[config.mk]
export PLATFORM = ihp-sg13g2
export DESIGN_NAME = commit_trace_buffer_flat
export DESIGN_NICKNAME = d
export VERILOG_FILES = /design/src/rtl/commit_trace_buffer_if.sv /design/src/rtl/commit_trace_buffer.sv /design/src/flat_wrapper.sv
export SDC_FILE = /design/constraint.sdc
export NUM_CORES = 2
export LEC_CHECK = 0
export BUFFER_PORTS_ARGS = -buffer_cell sg13g2_buf_2
export CORE_ASPECT_RATIO = 0.5
export CORE_MARGIN = 20
export CORE_UTILIZATION = 55
export CTS_CLUSTER_DIAMETER = 200
export DETAILED_ROUTE_END_ITERATION = 10
export PLACE_DENSITY = 0.74
export SYNTH_ARGS = -nofsm -noshare
export SYNTH_HDL_FRONTEND = slang
export SYNTH_SLANG_ARGS = --single-unit
[constraint.sdc]
create_clock -name clk_i -period 3.4 [get_ports clk_i]
set_input_delay 0.51 -clock clk_i [delete_from_list [all_inputs] [get_ports clk_i]]
set_output_delay 0.51 -clock clk_i [all_outputs]
set_load 0.02 [all_outputs]
[src/rtl/commit_trace_buffer_if.sv]
// +--------------------------------------------------------------------------+
// | commit_trace_buffer_if : commit capture and trace drain bundle            |
// | Optional: COMMIT_TRACE_CYCLE_STAMP_EN adds trace_cycle_o.  Rev 1.0        |
// +--------------------------------------------------------------------------+
`default_nettype none

interface commit_trace_buffer_if #(
  parameter int NUM_CH      = 2,
  parameter int DEPTH       = 16,
  parameter int ADDR_WIDTH  = 32,
  parameter int INSTR_WIDTH = 32,
  parameter int SEQ_WIDTH   = 16,
  parameter int DROP_WIDTH  = 8
);
  logic [NUM_CH-1:0]               commit_valid_i;
  logic [NUM_CH*ADDR_WIDTH-1:0]    commit_pc_i;
  logic [NUM_CH*INSTR_WIDTH-1:0]   commit_instr_i;
  logic                            flush_i;
  logic                            trace_valid_o;
  logic                            trace_ready_i;
  logic [ADDR_WIDTH-1:0]           trace_pc_o;
  logic [INSTR_WIDTH-1:0]          trace_instr_o;
  logic [SEQ_WIDTH-1:0]            trace_seq_o;
  logic [$clog2(DEPTH+1)-1:0]      count_o;
  logic                            overflow_o;
  logic [DROP_WIDTH-1:0]           drop_count_o;
`ifdef COMMIT_TRACE_CYCLE_STAMP_EN
  logic [31:0]                     trace_cycle_o;
`endif

  modport master (
`ifdef COMMIT_TRACE_CYCLE_STAMP_EN
    input  trace_cycle_o,
`endif
    output commit_valid_i, commit_pc_i, commit_instr_i, flush_i, trace_ready_i,
    input  trace_valid_o, trace_pc_o, trace_instr_o, trace_seq_o,
    input  count_o, overflow_o, drop_count_o
  );

  modport slave (
`ifdef COMMIT_TRACE_CYCLE_STAMP_EN
    output trace_cycle_o,
`endif
    input  commit_valid_i, commit_pc_i, commit_instr_i, flush_i, trace_ready_i,
    output trace_valid_o, trace_pc_o, trace_instr_o, trace_seq_o,
    output count_o, overflow_o, drop_count_o
  );
endinterface

`default_nettype wire

[src/rtl/commit_trace_buffer.sv]
// +--------------------------------------------------------------------------+
// | commit_trace_buffer : in-order retirement trace FIFO with seq numbering   |
// | Optional: COMMIT_TRACE_CYCLE_STAMP_EN stamps entries.  Rev 1.0            |
// +--------------------------------------------------------------------------+
`default_nettype none

module commit_trace_buffer #(
  parameter int NUM_CH      = 2,
  parameter int DEPTH       = 16,
  parameter int ADDR_WIDTH  = 32,
  parameter int INSTR_WIDTH = 32,
  parameter int SEQ_WIDTH   = 16,
  parameter int DROP_WIDTH  = 8
) (
  input  logic                 clk_i,
  input  logic                 rst_i,
  commit_trace_buffer_if.slave bus
);
  localparam int IW = (DEPTH > 1) ? $clog2(DEPTH) : 1;
  localparam int CW = $clog2(DEPTH + 1);

  logic [IW-1:0]          head, tail;
  logic [CW-1:0]          count;
  logic [SEQ_WIDTH-1:0]   seq_cnt;
  logic                   overflow;
  logic [DROP_WIDTH-1:0]  drop_cnt;

  logic [ADDR_WIDTH-1:0]  pc_mem    [DEPTH];
  logic [INSTR_WIDTH-1:0] instr_mem [DEPTH];
  logic [SEQ_WIDTH-1:0]   seq_mem   [DEPTH];

  logic                   not_empty, pop;
  logic [CW-1:0]          free, n_valid, n_push, n_drop;
  logic [CW-1:0]          rank    [NUM_CH];
  logic [NUM_CH-1:0]      wr_en;
  logic [IW-1:0]          wr_slot [NUM_CH];
  logic [DROP_WIDTH:0]    drop_sum;

  assign not_empty = (count != '0);
  assign pop       = not_empty && bus.trace_ready_i;
  assign free      = CW'(DEPTH) - count + CW'(pop);

  // Rank = number of lower-index valid channels; it selects both the
  // compacted tail slot and the sequence offset of each channel.
  always_comb begin
    n_valid = '0;
    for (int k = 0; k < NUM_CH; k++) begin
      rank[k]    = n_valid;
      wr_slot[k] = tail + rank[k][IW-1:0];
      wr_en[k]   = bus.commit_valid_i[k] && (rank[k] < free) && !bus.flush_i;
      if (bus.commit_valid_i[k]) n_valid = n_valid + CW'(1);
    end
  end

  assign n_push   = (n_valid < free) ? n_valid : free;
  assign n_drop   = n_valid - n_push;
  assign drop_sum = {1'b0, drop_cnt} + (DROP_WIDTH+1)'(n_drop);

  always_ff @(posedge clk_i) begin
    if (!rst_i) begin
      head     <= '0;
      tail     <= '0;
      count    <= '0;
      seq_cnt  <= '0;
      overflow <= 1'b0;
      drop_cnt <= '0;
    end else begin
      // Every valid commit burns a sequence number, even when flushed or dropped.
      seq_cnt <= seq_cnt + SEQ_WIDTH'(n_valid);
      if (bus.flush_i) begin
        head     <= '0;
        tail     <= '0;
        count    <= '0;
        overflow <= 1'b0;
        drop_cnt <= '0;
      end else begin
        head  <= head + IW'(pop);
        tail  <= tail + IW'(n_push);
        count <= count + n_push - CW'(pop);
        if (n_drop != '0) overflow <= 1'b1;
        drop_cnt <= drop_sum[DROP_WIDTH] ? {DROP_WIDTH{1'b1}} : drop_sum[DROP_WIDTH-1:0];
      end
    end
  end

  always_ff @(posedge clk_i) begin
    if (rst_i) begin
      for (int k = 0; k < NUM_CH; k++) begin
        if (wr_en[k]) begin
          pc_mem[wr_slot[k]]    <= bus.commit_pc_i[k*ADDR_WIDTH +: ADDR_WIDTH];
          instr_mem[wr_slot[k]] <= bus.commit_instr_i[k*INSTR_WIDTH +: INSTR_WIDTH];
          seq_mem[wr_slot[k]]   <= seq_cnt + SEQ_WIDTH'(rank[k]);
        end
      end
    end
  end

  assign bus.trace_valid_o = not_empty;
  assign bus.trace_pc_o    = not_empty ? pc_mem[head]    : '0;
  assign bus.trace_instr_o = not_empty ? instr_mem[head] : '0;
  assign bus.trace_seq_o   = not_empty ? seq_mem[head]   : '0;
  assign bus.count_o       = count;
  assign bus.overflow_o    = overflow;
  assign bus.drop_count_o  = drop_cnt;

`ifdef COMMIT_TRACE_CYCLE_STAMP_EN
  logic [31:0] cycle_cnt;
  logic [31:0] cycle_mem [DEPTH];

  always_ff @(posedge clk_i) begin
    if (!rst_i) cycle_cnt <= '0;
    else        cycle_cnt <= cycle_cnt + 32'd1;
  end

  always_ff @(posedge clk_i) begin
    if (rst_i) begin
      for (int k = 0; k < NUM_CH; k++) begin
        if (wr_en[k]) cycle_mem[wr_slot[k]] <= cycle_cnt;
      end
    end
  end

  assign bus.trace_cycle_o = not_empty ? cycle_mem[head] : '0;
`endif

endmodule

`default_nettype wire

[src/flat_wrapper.sv]
// flat-port wrapper written by rule: the top's interface ports become plain ports
module commit_trace_buffer_flat 
#(
  parameter int NUM_CH      = 2,
  parameter int DEPTH       = 16,
  parameter int ADDR_WIDTH  = 32,
  parameter int INSTR_WIDTH = 32,
  parameter int SEQ_WIDTH   = 16,
  parameter int DROP_WIDTH  = 8
)
  (clk_i, rst_i, bus_commit_valid_i, bus_commit_pc_i, bus_commit_instr_i, bus_flush_i, bus_trace_ready_i, bus_trace_valid_o, bus_trace_pc_o, bus_trace_instr_o, bus_trace_seq_o, bus_count_o, bus_overflow_o, bus_drop_count_o);
  commit_trace_buffer_if #(.NUM_CH(NUM_CH), .DEPTH(DEPTH), .ADDR_WIDTH(ADDR_WIDTH), .INSTR_WIDTH(INSTR_WIDTH), .SEQ_WIDTH(SEQ_WIDTH), .DROP_WIDTH(DROP_WIDTH)) bus_i ();
  input  logic clk_i;
  input  logic rst_i;
  input wire logic [$bits(bus_i.commit_valid_i)-1:0] bus_commit_valid_i;
  input wire logic [$bits(bus_i.commit_pc_i)-1:0] bus_commit_pc_i;
  input wire logic [$bits(bus_i.commit_instr_i)-1:0] bus_commit_instr_i;
  input wire logic [$bits(bus_i.flush_i)-1:0] bus_flush_i;
  input wire logic [$bits(bus_i.trace_ready_i)-1:0] bus_trace_ready_i;
  output wire logic [$bits(bus_i.trace_valid_o)-1:0] bus_trace_valid_o;
  output wire logic [$bits(bus_i.trace_pc_o)-1:0] bus_trace_pc_o;
  output wire logic [$bits(bus_i.trace_instr_o)-1:0] bus_trace_instr_o;
  output wire logic [$bits(bus_i.trace_seq_o)-1:0] bus_trace_seq_o;
  output wire logic [$bits(bus_i.count_o)-1:0] bus_count_o;
  output wire logic [$bits(bus_i.overflow_o)-1:0] bus_overflow_o;
  output wire logic [$bits(bus_i.drop_count_o)-1:0] bus_drop_count_o;
  assign bus_i.commit_valid_i = bus_commit_valid_i;
  assign bus_i.commit_pc_i = bus_commit_pc_i;
  assign bus_i.commit_instr_i = bus_commit_instr_i;
  assign bus_i.flush_i = bus_flush_i;
  assign bus_i.trace_ready_i = bus_trace_ready_i;
  assign bus_trace_valid_o = bus_i.trace_valid_o;
  assign bus_trace_pc_o = bus_i.trace_pc_o;
  assign bus_trace_instr_o = bus_i.trace_instr_o;
  assign bus_trace_seq_o = bus_i.trace_seq_o;
  assign bus_count_o = bus_i.count_o;
  assign bus_overflow_o = bus_i.overflow_o;
  assign bus_drop_count_o = bus_i.drop_count_o;
  commit_trace_buffer #(.NUM_CH(NUM_CH), .DEPTH(DEPTH), .ADDR_WIDTH(ADDR_WIDTH), .INSTR_WIDTH(INSTR_WIDTH), .SEQ_WIDTH(SEQ_WIDTH), .DROP_WIDTH(DROP_WIDTH)) u_core (.clk_i(clk_i), .rst_i(rst_i), .bus(bus_i));
endmodule
; After elaboration in Yosys (flattened, before gate mapping)
; Memory sizes are Yosys's and may differ from the RTL's. A register that Yosys moved wholly into a read port is not among the register bits.
; Index checks and enable logic that the tools add are counted.
[classes]
n_addsub = 12
order_cmp = 3
muxes = 16
bitwise = 1
reduce_logical = 9
[ops]
columns = operator, n
row1 = $mux W32, 2
row2 = $add A16 B1 Y16, 1
row3 = $add A16 B5 Y16, 1
row4 = $mux W16, 1
row5 = $mux W4, 3
row6 = $mux W5, 2
row7 = $reduce_bool A5 Y1, 2
row8 = $add A8 B5 Y9, 1
row9 = $add A4 B1 Y4, 2
row10 = $mux W8, 1
row11 = $mux W1, 7
row12 = $add A5 B1 Y5, 1
row13 = $add A5 B5 Y5, 1
row14 = $logic_and A1 B1 Y1, 5
row15 = $lt A1 B5 Y1, 1
row16 = $lt A1 B5 Y1 const A, 1
row17 = $lt A5 B5 Y1, 1
row18 = $sub A5 B1 Y5, 1
row19 = $sub A5 B5 Y5, 1
row20 = $sub A5 B5 Y5 const A, 1
row21 = $add A4 B4 Y4, 1
row22 = $add A1 B1 Y2 const B, 1
row23 = $reduce_or A2 Y1, 1
row24 = $logic_not A1 Y1, 1
row25 = $not A1 Y1, 1
[word_totals]
reg_bits = 38
ramBits = 1280
input_bits = 134
output_inout_bits = 95
wordCells = 50
n_memories = 3
[mem_list]
columns = name, depth, word_bits, read_ports, rd_ports_with_merged_regs, write_ports, line_no
row1 = u_core.instr_mem, 16, 32, 1, 1, 2, commit_trace_buffer.sv:29  ; logic [INSTR_WIDTH-1:0] instr_mem [DEPTH];
row2 = u_core.pc_mem, 16, 32, 1, 1, 2, commit_trace_buffer.sv:28  ; logic [ADDR_WIDTH-1:0] pc_mem [DEPTH];
row3 = u_core.seq_mem, 16, 16, 1, 1, 2, commit_trace_buffer.sv:30  ; logic [SEQ_WIDTH-1:0] seq_mem [DEPTH];

; Depth between registers and ports, before layout
[logic_depth]
depth_word = 9
ltp_mapped = 14

; Worst setup path after synthesis
; OpenSTA, ideal clock, no wires.
[synth_path]
path_kind = reg-to-output
start = register, netlist name u_core.head[2]
end = output bus_trace_instr_o[0]
arrival_time_ns = 1.276
t_required_ns = 2.890
path_slack_ns = 1.614
stages_incl_launch_ff = 7
path_cell_list = dfrbpq_1 > buf_1 > buf_2 > buf_1 > mux4_1 > mux4_1 > and2_1
[synth_lines]
columns = item, line_no
row1 = "end, declared", flat_wrapper.sv:22  ; output wire logic [$bits(bus_i.trace_instr_o)-1:0] bus_trace_instr_o;

==> flow_metrics.tcl <==
set metrics [dict create \
    synthesis.area_um2 140000 \
    yosys_warnings 1 \
    ff2ff_path_depth 9 \
    core_um2 251000 \
    setup_violations 0 \
    antenna_found_initial 2 \
    drv_fanout 2 \
    totalWireLength_um 361000 \
    whs_path_depth 3 \
    routed-wl-metal4_um 23300 \
    end_kind "primary output" \
    port_buffers 228 \
    post_route_cells_drive_above_1_share 0.0727 \
    crit_slowest_cell "dfrbpq_1" \
    wl_metal3_um 167000 \
    placed_area_um2 149000 \
    hpwl_um 277000 \
    drc 0 \
    fmax_mhz 333 \
    ir_worst_vdd_uv 13200 \
    synth_area_per_cell_um2 18.3 \
    power.share.switching 0.173 \
    dieArea_um2 300000 \
    drt-initial-drc-count 5282 \
    grt_pass1_wl_um 521000 \
    rr_startpoint "u_core.bus.count_o[2]" \
    postLayoutCellArea_um2 159000 \
    dieHeight_um 397 \
    power.total_mw 39.9 \
    violations "fanout limit" \
    p_sw_mw 6.91 \
    die_w_um 755 \
    nNetsFinal 9834 \
    ant_nets 0 \
    hp-start "bus_commit_instr_i[36]" \
    power_frac_clock 0.360 \
    rows 93 \
    cts_buffer_depth 4 \
    pwr-share-seq 0.568 \
    vias 65000 \
    maxCapViolations 0 \
    ios 229 \
    whs_endpoint "u_core.instr_mem[3][4]" \
    wl_metal2_um 168000 \
    critical_path_class "reg2out" \
    synthCells 7688 \
    fillCellCount 12200 \
    hold_violations 0 \
    tns_ps 0 \
    dp_cells 9484 \
    htreeDepth 5 \
    slew_viol_final 0 \
    p_per_area_nw_per_um2 252 \
    synth_seq_cells 1318 \
    final_cells 9712 \
    crit_chain "buf_8 > buf_1 > buf_1 > mux4_1 > mux4_1 > and2_1 > buf_2" \
    globalRouteOverflowTotal 0 \
    cp.arrival_ps 2490 \
    p_int_mw 33.0 \
    nWellTaps 0 \
    period_needed_ps 3000 \
    clock_sinks 1318 \
    gp_congestion 0.552 \
    postLayoutCoreUtil 0.632 \
    drt_pass1_iterations 6 \
    tritoncts "done" \
    cts_made_buffers 214 \
    slowest_delay_ps 500 \
    crit_fanout 8 \
    grt_pass1_vias 63400 \
    synth.distinct_cells 40 \
    combPwrFrac 0.073 \
    min_period_over_period 0.882 \
    via_per_inst 6.69 \
    outcome "finished with violations" \
    cts_setup_buffers 0 \
    tightest_slew_ps 993 \
    worst_setup_path_start_kind "flop" \
    slew_headroom 0.604 \
    ys_seq_area_frac 0.460 \
    hold_buffers 0 \
    cts_resized 0 \
    start_util 0.559 \
    grt_max_degree 17 \
    clk_latency_ps 450 \
    wire_per_inst_um 37.1 \
    cp.required_ps 2890 \
    cts_root_buf "buf_16" \
    track_usage 0.149 \
    area_delta_synth_final_pct 12.9 \
    leakage_nw 6760 \
    rsz0062_at_grt "false" \
    r2r_setup_slack_ps 550 \
    finalClockSkew_ps 18.1 \
    hp-class "in2reg" \
    clkTransAtPathRegs_ps 20 \
    timing.rr.end "u_core.instr_mem[13][11]" \
]
[sequential cells by signal (all words and copies together) (netlist names)]
| name | count |
|---|---|
| u_core.bus.drop_count_o | 8 |
| u_core.seq_cnt | 16 |
| u_core.seq_mem | 256 |
| u_core.head | 4 |
| u_core.pc_mem | 512 |
| u_core.bus.count_o | 5 |
| u_core.tail | 4 |
| u_core.bus.overflow_o | 1 |
| u_core.instr_mem | 512 |
[worst max-delay path, delay by kind of cell (launching register included)]
kind / cells / cell delay (ps)
flip-flops: 1 / 500
buffers and inverters: 4 / 930
AND/OR/NAND/NOR: 1 / 90
multiplexers: 2 / 520
[logic make-up (layout without fill, tap and decap cells)]
group,Yosys count,in the layout,synth area share
AOI/OAI and AO/OA,1918,1918,0.137
xor gates and xnor gates,39,39,0.00403
buffers and inverters,1310,2009,0.108
DFF,1318,1318,0.460
muxes,754,754,0.154
other,1,1326,0.0000517
and+or+nand+nor,2348,2348,0.137
[cells in the final DEF (no fill, tap or decap), drive strengths merged]
master	instances
and3	9
xor2	8
and4	4
nor3	88
nand3b	6
antennanp	8
dfrbpq	1318
a21oi	662
a22oi	275
xnor2	31
nor2b	147
nand2b	18
nand3	279
or2	4
nor4	20
o21ai	737
a21o	28
mux4	400
nand2	1027
inv	253
buf	1756
and2	311
or4	9
mux2	354
tiehi	1318
a221oi	216
or3	3
nor2	398
nand4	25
[per-layer routing]
metal,up-vias,GRT usage,share of wire
Metal5,-,0.00240,0.0067
Metal3,3125,0.254,0.46
Metal2,30600,0.339,0.46
Metal1,31100,-,-
Metal4,174,0.00799,0.065
[area by class of cell]
cell class / instances / area (um2) / share of cell area
diodes: 8 / 43.5 / 0.000275
clock buffers: 219 / 9930 / 0.0626
clock inverters: 1 / 7.26 / 0.0000458
inverters: 252 / 1380 / 0.00869
multi-input cells: 5059 / 60700 / 0.383
flip-flops and latches: 1318 / 64600 / 0.407
tie cells: 1318 / 9570 / 0.0603
repair buffers: 1537 / 12400 / 0.0779
[power by group through the flow]
stage	combinational (mW)	sequential (mW)	clock (mW)
2_1_floorplan	2.16	22.6	0
6_report	2.90	22.7	14.4
4_1_cts	2.84	22.6	14.3
3_3_place_gp	2.76	22.8	0
3_5_place_dp	2.82	22.8	0
5_1_grt	3.15	22.7	14.9
[through the flow]
stage	hold WS, ps	worst slack (ps)
2_1_floorplan	265	1610
3_3_place_gp	275	376
3_5_place_dp	279	314
4_1_cts	107	256
5_1_grt	66.8	152
6_report	245	401
[worst max path at each step]
stage,from,to,depth (start not counted)
after CTS,u_core.head[2],bus_trace_instr_o[13],7
after global placement,bus_trace_ready_i,u_core.instr_mem[13][15],10
after floorplan,u_core.head[2],bus_trace_instr_o[0],6
after detailed placement,bus_trace_ready_i,u_core.instr_mem[13][11],10
final,u_core.head[2],bus_trace_instr_o[13],7
after global routing,u_core.head[2],bus_trace_instr_o[13],7
[Yosys cell counts, drive strengths merged]
cell type,number,area share
o21ai,737,0.048
dfrbpq,1318,0.46
and2,311,0.020
nor2,398,0.021
xor2,8,0.00083
a221oi,216,0.022
a21oi,662,0.043
xnor2,31,0.0032
nand3,279,0.018
and3,9,0.00081
or2,4,0.00026
a22oi,275,0.021
and4,4,0.00041
or3,3,0.00027
a21o,28,0.0025
buf,1058,0.098
nor2b,147,0.0096
or4,9,0.00093
inv,252,0.0098
nor3,88,0.0063
nand2,1027,0.053
mux2,354,0.046
nor4,20,0.0023
nand4,25,0.0019
nand2b,18,0.0012
tiehi,1,0.000052
mux4,400,0.11
nand3b,6,0.00054
Power figures use the tool's default switching activity.
